## config.mk

```make
export PLATFORM = ihp-sg13g2
export DESIGN_NAME = noc_reader
export DESIGN_NICKNAME = d
export VERILOG_FILES = /design/src/rtl/noc_pkg.sv /design/src/rtl/noc_src_tracker.sv /design/src/rtl/noc_reader.sv
export SDC_FILE = /design/constraint.sdc
export NUM_CORES = 1
export LEC_CHECK = 0
export BUFFER_PORTS_ARGS = -buffer_cell sg13g2_buf_2
export CAP_MARGIN = 20
export CORE_AREA = 20 20 315 245
export CTS_BUF_LIST = sg13g2_buf_16
export DETAILED_ROUTE_END_ITERATION = 8
export DIE_AREA = 0 0 335 265
export GPL_TIMING_DRIVEN = 0
export SLEW_MARGIN = 20
export SYNTH_ARGS = -nofsm -noshare
export SYNTH_HDL_FRONTEND = slang
export SYNTH_HIERARCHICAL = 1
export SYNTH_SLANG_ARGS = --single-unit
```

## constraint.sdc

```tcl
create_clock -name clk -period 3.55 [get_ports clk]
set_input_delay 0.71 -clock clk [delete_from_list [all_inputs] [get_ports clk]]
set_output_delay 0.71 -clock clk [all_outputs]
set_load 0.02 [all_outputs]
```

## src/rtl/noc_pkg.sv

```systemverilog
// Shared definitions for the NoC reader: packet field layout and
// the per-source tracker state encoding.
package noc_pkg;

    localparam int VALID_BIT = 0;
    localparam int DST_LSB   = 1;
    localparam int SRC_LSB   = 3;
    localparam int SEQ_LSB   = 5;
    localparam int DST_W     = 2;
    localparam int SRC_W     = 2;

    typedef enum logic {
        UNSYNC = 1'b0,
        LOCKED = 1'b1
    } trk_state_t;

endpackage

```

## src/rtl/noc_src_tracker.sv

```systemverilog
// Per-source sequence tracker: UNSYNC/LOCKED FSM, expected seq, in-order count.
// Ports: clk, reset, clear, hit (packet for this source), seq, in_order, rx_cnt.
module noc_src_tracker
    import noc_pkg::*;
#(
    parameter int SEQ_WIDTH  = 11,
    parameter int STAT_WIDTH = 16
) (
    input  logic                  clk,
    input  logic                  reset,
    input  logic                  clear,
    input  logic                  hit,
    input  logic [SEQ_WIDTH-1:0]  seq,
    output logic                  in_order,
    output logic [STAT_WIDTH-1:0] rx_cnt
);

    trk_state_t             state_q, state_d;
    logic [SEQ_WIDTH-1:0]   expect_q, expect_d;
    logic [STAT_WIDTH-1:0]  cnt_d;

    // Combinational so the top can flag the packet in the same cycle.
    assign in_order = (state_q == UNSYNC) || (seq == expect_q);

    always_comb begin
        state_d  = state_q;
        expect_d = expect_q;
        cnt_d    = rx_cnt;
        if (hit) begin
            // Both in-order and out-of-order packets resync the expectation.
            state_d  = LOCKED;
            expect_d = seq + 1'b1;
            if (in_order && !(&rx_cnt))
                cnt_d = rx_cnt + 1'b1;
        end
    end

    always_ff @(posedge clk) begin
        if (reset || clear) begin
            state_q  <= UNSYNC;
            expect_q <= '0;
            rx_cnt   <= '0;
        end else begin
            state_q  <= state_d;
            expect_q <= expect_d;
            rx_cnt   <= cnt_d;
        end
    end

endmodule

```

## src/rtl/noc_reader.sv

```systemverilog
// NoC output-port sink: decodes packets, checks routing and per-source order,
// keeps saturating statistics, captures the first failing packet.
// Ports: clk, reset, my_id, enable, clear, dataIn; rx_valid/rx_src/rx_seq,
// seq_err, misroute, total_cnt, err_cnt, err_valid, err_pkt; stat_sel -> stat_data.
module noc_reader
    import noc_pkg::*;
#(
    parameter int DATA_WIDTH = 16,
    parameter int SEQ_WIDTH  = 11,
    parameter int NUM_SRC    = 4,
    parameter int STAT_WIDTH = 16
) (
    input  logic                  clk,
    input  logic                  reset,
    input  logic [DST_W-1:0]      my_id,
    input  logic                  enable,
    input  logic                  clear,
    input  logic [DATA_WIDTH-1:0] dataIn,
    output logic                  rx_valid,
    output logic [SRC_W-1:0]      rx_src,
    output logic [SEQ_WIDTH-1:0]  rx_seq,
    output logic                  seq_err,
    output logic                  misroute,
    output logic [STAT_WIDTH-1:0] total_cnt,
    output logic [STAT_WIDTH-1:0] err_cnt,
    output logic                  err_valid,
    output logic [DATA_WIDTH-1:0] err_pkt,
    input  logic [SRC_W-1:0]      stat_sel,
    output logic [STAT_WIDTH-1:0] stat_data
);

    logic [DST_W-1:0]     dst;
    logic [SRC_W-1:0]     src;
    logic [SEQ_WIDTH-1:0] seq;
    logic                 accept, misr, good, ok, bad, fail;
    logic [NUM_SRC-1:0]   in_order;
    logic [NUM_SRC-1:0][STAT_WIDTH-1:0] rx_cnt;

    assign dst    = dataIn[DST_LSB +: DST_W];
    assign src    = dataIn[SRC_LSB +: SRC_W];
    assign seq    = dataIn[SEQ_LSB +: SEQ_WIDTH];
    assign accept = dataIn[VALID_BIT] & enable & ~clear & ~reset;
    assign misr   = (dst != my_id);
    // Misrouted packets never reach the sequence check.
    assign good   = accept & ~misr;
    assign ok     = good & in_order[src];
    assign bad    = good & ~in_order[src];
    assign fail   = bad | (accept & misr);

    for (genvar i = 0; i < NUM_SRC; i++) begin : g_trk
        noc_src_tracker #(
            .SEQ_WIDTH  (SEQ_WIDTH),
            .STAT_WIDTH (STAT_WIDTH)
        ) u_trk (
            .clk      (clk),
            .reset    (reset),
            .clear    (clear),
            .hit      (good && (src == SRC_W'(i))),
            .seq      (seq),
            .in_order (in_order[i]),
            .rx_cnt   (rx_cnt[i])
        );
    end

    always_ff @(posedge clk) begin
        if (reset || clear) begin
            rx_valid  <= 1'b0;
            rx_src    <= '0;
            rx_seq    <= '0;
            seq_err   <= 1'b0;
            misroute  <= 1'b0;
            total_cnt <= '0;
            err_cnt   <= '0;
            err_valid <= 1'b0;
            err_pkt   <= '0;
            stat_data <= '0;
        end else begin
            rx_valid  <= ok;
            seq_err   <= bad;
            misroute  <= accept & misr;
            stat_data <= rx_cnt[stat_sel];
            if (ok) begin
                rx_src <= src;
                rx_seq <= seq;
            end
            if (accept && !(&total_cnt))
                total_cnt <= total_cnt + 1'b1;
            if (fail && !(&err_cnt))
                err_cnt <= err_cnt + 1'b1;
            if (fail && !err_valid) begin
                err_valid <= 1'b1;
                err_pkt   <= dataIn;
            end
        end
    end

endmodule
```

# --- Word level (Yosys, flattened, before mapping) ---
# Cells that the tools add are included.
word_totals:
  word_cells: 93
  regBits: 193
  inputBits: 24
  output_inout_bits: 81
op_classes:
  n_reduce_logical: 34
  order_cmp: 2
  n_addsub: 7
  bitwise_logic: 16
  n_eq_ne: 8
  muxes: 4
ops:
  columns: ["op", "n"]
  rows:
  - ["adder 16 x 1 -> 16 bit (second input constant)", 6]
  - ["AND reduction 16 bit", 6]
  - ["== test 11 bit", 4]
  - ["binary-select mux 16 bit (select 2 bit)", 1]
  - ["2-to-1 mux 16 bit", 1]
  - ["adder 11 x 1 -> 11 bit (second input constant)", 1]
  - ["logical AND 1 bit", 11]
  - ["NOT 1 bit", 8]
  - ["AND reduction 2 bit", 4]
  - ["AND 1 bit", 7]
  - ["zero test 1 bit", 7]
  - ["less-than comparator 2 x 3 -> 1 bit (second input constant)", 2]
  - ["logical OR 1 bit", 5]
  - ["== test 2 bit (second input constant)", 2]
  - ["binary-select mux 1 bit (select 2 bit)", 1]
  - ["== test 2 x 1 -> 1 bit (second input constant)", 1]
  - ["zero test 2 bit", 1]
  - ["!= test 2 bit", 1]
  - ["2-to-1 mux 1 bit", 1]
  - ["OR 1 bit", 1]

# --- Depth between registers and ports, before layout ---
# Gate-level depths: netlist of run 1.
logic_depth:
  depth_word: 8
  depth_mapped: 11
  mapped_depth_nobuf: 9

# --- By module ---
# The synthesis of run 1 kept the hierarchy.
by_module_without_submodules:
  columns: ["mod", "n_inst", "area_per_inst_um2", "cells_each"]
  rows:
  - ["noc_src_tracker", 4, 2981.1, 187]
  - ["noc_reader", 1, 7475.3, 393]

# --- Worst setup path before layout of run 1 ---
# No wires, ideal clock.
synth_timing:
  path_kind: "input -> register"
  start: "in dataIn[1]"
  end: "reg g_trk[3].u_trk.rx_cnt[7]"
  arrival_time_ps: 1901
  path_slack_ps: 1531
  setup_time_ps: 118
  cell_stages: 11
  path_buffers: 3
  cell_sequence: "xnor2_1 and2_1 buf_1 nand2_1 nor3_1 buf_4 nand4_1 buf_4 a21oi_2 nand3_1 mux2_1"
synth_between:
  elab_chain_cells: 5
synth_lines:
  columns: ["element", "line_no", "text"]
  rows:
  - ["from (decl)", "noc_reader.sv:18", "input logic [DATA_WIDTH-1:0] dataIn,"]
  - ["!= test 2 bit", "noc_reader.sv:43", "assign misr = (dst != my_id);"]
  - ["NOT 1 bit", "noc_reader.sv:45", "assign good = accept & ~misr;"]
  - ["AND 1 bit", "noc_reader.sv:45", null]
  - ["logical AND 1 bit", "noc_reader.sv:58", ".hit (good && (src == SRC_W'(i))),"]
  - ["AND reduction 2 bit (no source line)", null, null]
  - ["to (signal assigned)", "noc_src_tracker.sv:46", "rx_cnt <= cnt_d;"]
  - ["to (decl)", "noc_src_tracker.sv:15", "output logic [STAT_WIDTH-1:0] rx_cnt"]
# Every way passes these cells.
# A chain may end at the register's enable or synchronous reset.

# --- Final worst setup path of run 1 ---
layout_timing:
  start: "in dataIn[10]"
  end: "reg rx_src[0]"
layout_between:
  elab_chain_cells: 5
  word_cells_on_any_way: 11
layout_lines:
  columns: ["element", "line_no", "text"]
  rows:
  - ["== test 11 bit", "noc_src_tracker.sv:23", "assign in_order = (state_q == UNSYNC) || (seq == expect_q);"]
  - ["logical OR 1 bit", "noc_src_tracker.sv:23", null]
  - ["via in_order[3]", "noc_reader.sv:36", "logic [NUM_SRC-1:0] in_order;"]
  - ["binary-select mux 1 bit (select 2 bit)", "noc_reader.sv:46", "assign ok = good & in_order[src];"]
  - ["2-to-1 mux 1 bit (not written as such)", "noc_reader.sv:46", null]
  - ["AND 1 bit", "noc_reader.sv:46", null]
  - ["to (signal assigned)", "noc_reader.sv:83", "rx_src <= src;"]
  - ["to (decl)", "noc_reader.sv:20", "output logic [SRC_W-1:0] rx_src,"]
# The timed path passes the listed nets, and every way through them passes these cells. The select of a mux whose other input is x is not followed.

==> qor.tcl, run 1 <==
set qor(outcome) {finished with violations}
set qor(failing_checks) {fanout limit}
set qor(largest_family_of_logic_cells_by_synthesized_area) {simple AND/OR/NAND/NOR gates}
set qor(critical_path.max_stage_delay_ps) 300
set qor(clk_pin_slew_ps) 20
set qor(num_antenna_cells) 0
set qor(timing_hold_violations_final) 0
set qor(place_congestion) 0.489
set qor(max_slew.worst_pin.slew_ps) 374
set qor(slew_viol_final) 0
set qor(syn-instance-count) 1141
set qor(worst_r2r_path_depth) 11
set qor(via_per_inst) 5.83
set qor(floorplan.initialDensity_pct) 30.0
set qor(critPathCaptureType) {flip-flop}
set qor(number_of_max_fanout_violations_in_the_final_report) 1
set qor(timing.hold.worst.class) {reg -> reg}
set qor(cts_buffers) 49
set qor(cts_max_level) 5
set qor(finalInstanceArea_sq_mm) 0.0244
set qor(timing.fmax_ghz) 0.349
set qor(cp_class) {in -> reg}
set qor(synth.cell_area_sq_mm) 0.0194
set qor(layout-area-overhead-vs-synth_pct) 25.8
set qor(grt_setup_unrepaired) {no}
set qor(min_path_cells) 2
set qor(layout.nets) 1574
set qor(grt_overflow_total) 0
set qor(synth_top_area_share_pct) 48.7
set qor(power_density_over_the_cells_mw_per_mm2) 245
set qor(drt_drc_violations_left) 0
set qor(xor_xnor_share_of_the_synthesized_area_pct) 8.75
set qor(synth.ff_latch_count) 193
set qor(synth.area.mux_share_pct) 5.31
set qor(antenna_found_initial) 0
set qor(via_count_of_the_routed_design) 9029
set qor(dp_cells) 1499
set qor(clock-sinks) 193
set qor(die_area_sq_mm) 0.0888
set qor(ctsLongestPathBuffers) 3
set qor(grt_start_max_net_pins) 17
set qor(clock-root-buffer) {buf_16}
set qor(io_buffers) 100
set qor(synth_compound_gate_area_share_pct) 9.62
set qor(setup_slack_ps) 681
set qor(synth_cell_type_count) 36
set qor(dr.first_iter.drc_count) 432
set qor(max_cap_viol_count) 0
set qor(post_synth.cell_area_avg_sq_um) 17.0
set qor(fin_setup_tns_ps) 0
set qor(grt_pass1_vias) 9307
set qor(synth_largest_area_cell) {dfrbpq_1}
set qor(fraction_of_layout_cells_with_a_size_suffix_above_1_pct) 12.9
set qor(drt-wirelength-per-cell_um) 28.4
set qor(tap-cell-count) 0
set qor(worst_hold_slack_ps) 294
set qor(fin_worst_skew_ps) 4.82
set qor(ys.warnings.count) 7
set qor(leakage_nw) 2640
set qor(cp.required_ps) 3720
set qor(crit_path_top_delay_cell) {buf_1}
set qor(ys_dominant_reg_cell) {dfrbpq_1}
set qor(min_period_over_period_pct) 80.8
set qor(maxSlewHeadroom_pct) 85.1
set qor(grt_pass1_wl_mm) 67.1
set qor(routed_wirelength_mm) 44.0
set qor(dpl-instance-area_sq_mm) 0.0222
set qor(cts_tree) {done}
set qor(fin_crit_ps) 2870
set qor(postCtsSetupRepairBufs) 0
set qor(synthTopCellsByArea) {dfrbpq_1, xor2_1, nor2_1}
set qor(cts_hold_buffers) 0
set qor(critical_path_arrival_ps) 3040
set qor(post_cts_resized) 0
set qor(die_height_um) 265
set qor(detail-route-antenna-nets) 0
set qor(coreArea_sq_mm) 0.0646
set qor(finalSetupViolCount) 0
set qor(detail_route.first_pass.iterations) 4
set qor(worstSkewPairLatency_ps) 290
set qor(io_pins) 105
set qor(rows) 58
set qor(dpl_worst_slack_ps) 449
set qor(globalRouteTotalUtil_pct) 6.56
set qor(share_of_the_yosys_chip_area_belonging_to_registers_pct) 48.7
set qor(dp.final_hpwl_mm) 34.7
set qor(critPathLaunchType) {primary input}
set qor(cp_common_cell) {buf_1}
set qor(instances_no_fill) 1549
set qor(crit_fanout) 8
set qor(regToRegSetupSlack_ps) 1520
set qor(chipWidth_um) 335
set qor(critical_path_cell_by_cell) {buf_2 -> buf_1 -> buf_1 -> xor2_1 -> nor4_1 -> nand3_1 -> nand2_1 -> mux4_1 -> nand3_1 -> buf_2 -> buf_4 -> buf_1 -> mux2_1 -> and2_1}
set qor(peakVddDrop_mv) 4.61
set qor(simple_gate_portion_of_the_synthesized_area_pct) 23.2
## cell type report
cell class	instances	area [sq um]
inverter	37	201
sequential	193	9450
multi-input combinational	846	9090
fill	4053	40200
tie	193	1400
clock inverter	1	5.44
buffer	60	613
timing repair buffer	170	1420
clock buffer	49	2220
## report_power, final
| group | switching [mW] | total (mW) | internal, mW |
|---|---|---|---|
| logic | 0.137 | 0.211 | 0.0744 |
| clock network | 0.798 | 2.80 | 2.00 |
| registers | 0.00256 | 2.96 | 2.96 |
| total | 0.937 | 5.97 | 5.03 |
## worst max-delay path, delay by kind of cell
kind,cells,cell delay (ps)
xor+xnor,1,120
buf+inv,6,1020
mux,2,480
simple gates,5,710
## sequential cells by signal, summed over array words and instances, names as in the netlist
signal,cells
g_trk.u_trk/rx_cnt,64
g_trk.u_trk/expect_q,44
err_cnt,16
err_pkt,16
stat_data,16
total_cnt,16
rx_seq,11
g_trk.u_trk/state_q,4
rx_src,2
err_valid,1
misroute,1
rx_valid,1
seq_err,1
## per-layer routing
layer   routed length (um)  track usage [%]
Metal3               19900             10.7
Metal2               23300             16.1
Metal5                  24                0
Metal4                 763          0.00486
## worst paths after layout
kind                                                               from                       to
worst max register to register  g_trk[3].u_trk/expect_q[9]$_SDFFE_PP0P_   rx_src[0]$_SDFFE_PP0P_
worst min register to register                  err_pkt[8]$_SDFFE_PP0P_  err_pkt[8]$_SDFFE_PP0P_
worst min-delay path                            err_pkt[8]$_SDFFE_PP0P_  err_pkt[8]$_SDFFE_PP0P_
worst max-delay path                                         dataIn[10]   rx_src[0]$_SDFFE_PP0P_
## metrics by stage
| stage | util (%) | total power, mW |
|---|---|---|
| 2_1_floorplan | - | 3.10 |
| 4_1_cts | 37.8 | 6.00 |
| 3_3_place_gp | 33.5 | 3.17 |
| 6_report | 37.8 | 5.97 |
| 3_5_place_dp | 34.3 | 3.19 |
| 5_1_grt | 37.8 | 6.10 |
## cell usage in the layout (no fill, tap or decap), types with 2 or more instances in the layout
cell type  count
mux2_1        20
a21o_1        16
nand3_1       64
and2_1        74
o21ai_1       85
nor2_1       112
a21oi_1       76
nor2_2         2
or2_1          6
a221oi_1       6
a21oi_2        8
nor3_1        38
nor3_2         4
buf_1        103
and4_2         4
nand3b_1       3
or3_1          4
tiehi        193
buf_4         17
buf_2        109
nand2_1      109
xor2_1        72
nand2b_2       4
and4_1        30
mux4_1        17
xnor2_1       45
nor4_1         9
and3_1         5
inv_1         38
nand4_1       24
nor2b_1        2
nand2b_1       5
dfrbpq_1     193
buf_16        50
## cells in the mapped netlist, types with 24 or more instances
| library cell | n |
|---|---|
| buf_1 | 33 |
| nand4_1 | 24 |
| nand2_1 | 109 |
| nand3_1 | 64 |
| and4_1 | 30 |
| o21ai_1 | 85 |
| xnor2_1 | 45 |
| and2_1 | 74 |
| inv_1 | 37 |
| dfrbpq_1 | 193 |
| a21oi_1 | 76 |
| nor3_1 | 38 |
| xor2_1 | 72 |
| nor2_1 | 112 |
## kinds of logic after synthesis
family / Yosys count
AND/OR/NAND/NOR: 500
flip-flops: 193
AO/OA/AOI/OAI: 191
XOR/XNOR: 117
buffers and inverters: 97
multiplexers: 38
other: 5
(Power assumes the default switching activity.)
==> inputs of run 2 (changes only) <==
- ABC_AREA: unset -> 1
- CORE_AREA: 20 20 315 245 -> 20 20 319 248
- DIE_AREA: 0 0 335 265 -> 0 0 339 268
- clock period: 3.55 -> 2.88 ns (I/O delays scaled with it)
==> run 2 against run 1 <==
The flow still finishes with violations (fanout limit); routed wire length is 0.42% higher; clock skew up 1.9 ps; combinational power is 35% higher; power rose by 24%; via count grew 6.3%; synthesized cell count up 17%; global-route usage is 0.16 points lower; core utilization fell by 0.19 points; first-iteration DRC count is 2.5% lower; flip-flop and latch count unchanged; setup slack lost 480 ps; count of clock-buffer cells in the layout unchanged; critical endpoint is now err_pkt[14]$_SDFFE_PP0P_; largest cell class unchanged; largest power group unchanged; highest routed layer unchanged.
==> qor.tcl, run 2 <==
set qor(ys.warnings.count) 7 ;# unchanged
set qor(synth.cell_area_sq_mm) 0.0199 ;# was 0.0194 sq mm
set qor(floorplan.initialDensity_pct) 30.0 ;# about the same
set qor(via_per_inst) 5.49 ;# was 5.83
set qor(clk_pin_slew_ps) 20 ;# about the same
set qor(rows) 59 ;# was 58
set qor(worstSkewPairLatency_ps) 300 ;# was 290 ps
set qor(power_density_over_the_cells_mw_per_mm2) 296 ;# was 245 mW/mm^2
set qor(layout-area-overhead-vs-synth_pct) 25.4 ;# was 25.8%
set qor(critPathCaptureType) {flip-flop} ;# unchanged
set qor(timing.fmax_ghz) 0.373
set qor(slew_viol_final) 0 ;# unchanged
set qor(grt_start_max_net_pins) 17 ;# unchanged
set qor(cp_class) {in -> reg} ;# unchanged
set qor(yosysMostFrequentCell) {dfrbpq_1} ;# unchanged
set qor(timing_hold_violations_final) 0 ;# unchanged
set qor(number_of_max_fanout_violations_in_the_final_report) 1 ;# unchanged
set qor(globalRouteTotalUtil_pct) 6.39 ;# was 6.56%
set qor(coreArea_sq_mm) 0.0666 ;# was 0.0646 sq mm
set qor(die_height_um) 268 ;# was 265 um
set qor(synth_largest_area_cell) {dfrbpq_1} ;# unchanged
set qor(grt_overflow_total) 0 ;# unchanged
set qor(ctsLongestPathBuffers) 3 ;# unchanged
set qor(mostFrequentLayoutCells) {dfrbpq_1, tiehi, a21oi_1} ;# was dfrbpq_1, tiehi, nor2_1
set qor(cts_buffers) 49 ;# unchanged
set qor(die_area_sq_mm) 0.0909 ;# was 0.0888 sq mm
set qor(synthTopCellsByArea) {dfrbpq_1, a21oi_1, xnor2_1} ;# was dfrbpq_1, xor2_1, nor2_1
set qor(cts_hold_buffers) 0 ;# unchanged
set qor(num_antenna_cells) 0 ;# unchanged
set qor(synth.ff_latch_count) 193 ;# unchanged
set qor(max_slew.worst_pin.slew_ps) 376 ;# was 374 ps
set qor(largest_register_ffs) 64 ;# unchanged
set qor(postCtsSetupRepairBufs) 0 ;# unchanged
set qor(chipWidth_um) 339 ;# was 335 um
set qor(finalInstanceArea_sq_mm) 0.0250 ;# was 0.0244 sq mm
set qor(dr.first_iter.drc_count) 421 ;# was 432
set qor(syn-instance-count) 1333 ;# was 1141
set qor(peakVddDrop_mv) 6.44 ;# was 4.61 mV
set qor(critical_path_cell_by_cell) {buf_2 -> buf_1 -> buf_4 -> xor2_1 -> nor4_1 -> nand3_1 -> nand2_1 -> nand3_1 -> nand4_1 -> nor2_1 -> nor2_1 -> inv_4 -> buf_8 -> buf_1 -> nand2_1 -> buf_1 -> buf_2 -> o21ai_1 -> a21oi_1} ;# was buf_2 -> buf_1 -> buf_1 -> xor2_1 -> nor4_1 -> nand3_1 -> nand2_1 -> mux4_1 -> nand3_1 -> buf_2 -> buf_4 -> buf_1 -> mux2_1 -> and2_1
set qor(layout.filler_cells) 4254 ;# was 4053
set qor(leakage_nw) 2720 ;# was 2640 nW
set qor(drt_drc_violations_left) 0 ;# unchanged
set qor(clock-sinks) 193 ;# unchanged
set qor(routed_wirelength_mm) 44.2 ;# was 44.0 mm
set qor(crit_fanout) 8 ;# unchanged
set qor(fin_worst_skew_ps) 6.76 ;# was 4.82 ps
set qor(share_of_the_yosys_chip_area_belonging_to_registers_pct) 47.4 ;# was 48.7%
set qor(outcome) {finished with violations} ;# unchanged
set qor(ys_top_cells_by_count) {dfrbpq_1, a21oi_1, inv_1} ;# was dfrbpq_1, nor2_1, nand2_1
set qor(fraction_of_layout_cells_with_a_size_suffix_above_1_pct) 14.5 ;# was 12.9%
set qor(critPathLaunchType) {primary input} ;# unchanged
set qor(max_flop_register) {g_trk.u_trk/rx_cnt} ;# unchanged
set qor(io_buffers) 101 ;# was 100
set qor(antenna_found_initial) 0 ;# unchanged
set qor(grt_pass1_wl_mm) 68.3 ;# was 67.1 mm
set qor(biggestRegsByFlops) {g_trk.u_trk/rx_cnt x64, g_trk.u_trk/expect_q x44} ;# unchanged
set qor(fin_crit_ps) 2680
set qor(tap-cell-count) 0 ;# unchanged
set qor(maxSlewHeadroom_pct) 85.0 ;# was 85.1%
set qor(post_cts_resized) 1 ;# was 0
set qor(timing.hold.worst.class) {reg -> reg} ;# unchanged
set qor(dpl-instance-area_sq_mm) 0.0228 ;# was 0.0222 sq mm
set qor(layout.nets) 1772 ;# was 1574
set qor(min_period_over_period_pct) 93.0
set qor(failing_checks) {fanout limit} ;# unchanged
set qor(ys_dominant_reg_cell) {dfrbpq_1} ;# unchanged
set qor(cp_common_cell) {buf_1} ;# unchanged
set qor(place_congestion) 0.525 ;# was 0.489
set qor(critical_path.max_stage_delay_ps) 210 ;# was 300 ps
set qor(post_synth.cell_area_avg_sq_um) 15.0 ;# was 17.0 sq um
set qor(grt_pass1_vias) 9915 ;# was 9307
set qor(max_cap_viol_count) 0 ;# unchanged
set qor(cts_tree) {done} ;# unchanged
set qor(detail_route.first_pass.iterations) 4 ;# unchanged
set qor(synth_cell_type_count) 27 ;# was 36
set qor(totalPowerFinal_mw) 7.41 ;# was 5.97 mW
set qor(dp.final_hpwl_mm) 35.3 ;# was 34.7 mm
set qor(grt_setup_unrepaired) {no} ;# unchanged
set qor(cts_max_level) 5 ;# unchanged
set qor(clock-root-buffer) {buf_16} ;# unchanged
set qor(finalSetupViolCount) 0 ;# unchanged
set qor(crit_path_top_delay_cell) {buf_4} ;# was buf_1
set qor(synth_top_area_share_pct) 47.4 ;# was 48.7%
set qor(cp.required_ps) 3050 ;# was 3720 ps
set qor(detail-route-antenna-nets) 0 ;# unchanged
set qor(critical_path_arrival_ps) 2850 ;# was 3040 ps
set qor(via_count_of_the_routed_design) 9595 ;# was 9029
set qor(io_pins) 105 ;# unchanged
set qor(drt-wirelength-per-cell_um) 25.3 ;# was 28.4 um
-- run 2: cell types whose count changed after synthesis, sizes merged, moves of 40 or more --
cell / previous run / this run
inv: 37 / 150
a21oi: 84 / 169
nand3: 64 / 130
and2: 74 / 10
xnor2: 45 / 90
nand2: 109 / 149
-- run 2: cell families (layout without fill, tap and decap cells) --
kind of cell | after synthesis | count (layout) | share of synthesized area, %
DFF | 193 | 193 | 47.4
xor gates and xnor gates | 138 | 138 | 10.0
AOI/OAI and AO/OA | 271 | 271 | 12.7
buffers and inverters | 207 | 433 | 7.22
other | 5 | 193 | 0.182
and+or+nand+nor | 519 | 519 | 22.5
-- run 2: layer usage --
layer	vias up	global-route usage [%]	wire length, um
Metal1	5150	-	-
Metal2	4257	14.5	22200
Metal3	166	11.3	21200
Metal4	22	0.00466	614
Metal5	-	0.0596	211
-- run 2: report_power, final --
part,switching (mW),internal [mW],total [mW]
clock,0.994,2.47,3.46
combinational,0.196,0.0889,0.285
sequential,0.00633,3.66,3.66
total,1.20,6.21,7.41
-- run 2: final cells by class --
type	instances	area, sq um	area share [%]
plain buffers	57	590	2.36
clock buffers	49	2220	8.88
clock inverters	1	5.44	0.0218
inverters	150	851	3.40
multi-input cells	928	9020	36.1
flip-flops and latches	193	9450	37.8
tie cells	193	1400	5.60
repair buffers	176	1470	5.89
-- run 2: worst paths after layout --
kind	start	endpoint	slack (ps)	depth (start not counted)
hold reg to reg	rx_seq[5]$_SDFFE_PP0P_	rx_seq[5]$_SDFFE_PP0P_	280	2
setup reg to reg	g_trk[3].u_trk/rx_cnt[1]$_SDFFE_PP0P_	g_trk[3].u_trk/rx_cnt[8]$_SDFFE_PP0P_	600	12
setup / recovery	dataIn[11]	err_pkt[14]$_SDFFE_PP0P_	200	19
hold / removal	rx_seq[5]$_SDFFE_PP0P_	rx_seq[5]$_SDFFE_PP0P_	280	2
-- run 2: worst max-delay path: cells and delay by family --
kind | cells | cell delay [ps]
and+or+nand+nor | 8 | 920
AOI/OAI and AO/OA | 2 | 210
buffers and inverters | 8 | 1060
xor gates and xnor gates | 1 | 80
-- run 2: per-stage QoR --
| step | hold slack, ps | setup slack (ps) | TNS [ps] | std cells | utilization [%] |
|---|---|---|---|---|---|
| global placement | 275 | -9.51 | -9.51 | 1622 | 33.4 |
| floorplan | 290 | 969 | 0 | 1521 | - |
| global route | 301 | 3.35 | 0 | 1747 | 37.6 |
| finish | 284 | 202 | 0 | 1747 | 37.6 |
| CTS | 286 | 70.2 | 0 | 1747 | 37.6 |
| detailed placement | 279 | -365 | -5670 | 1697 | 34.2 |
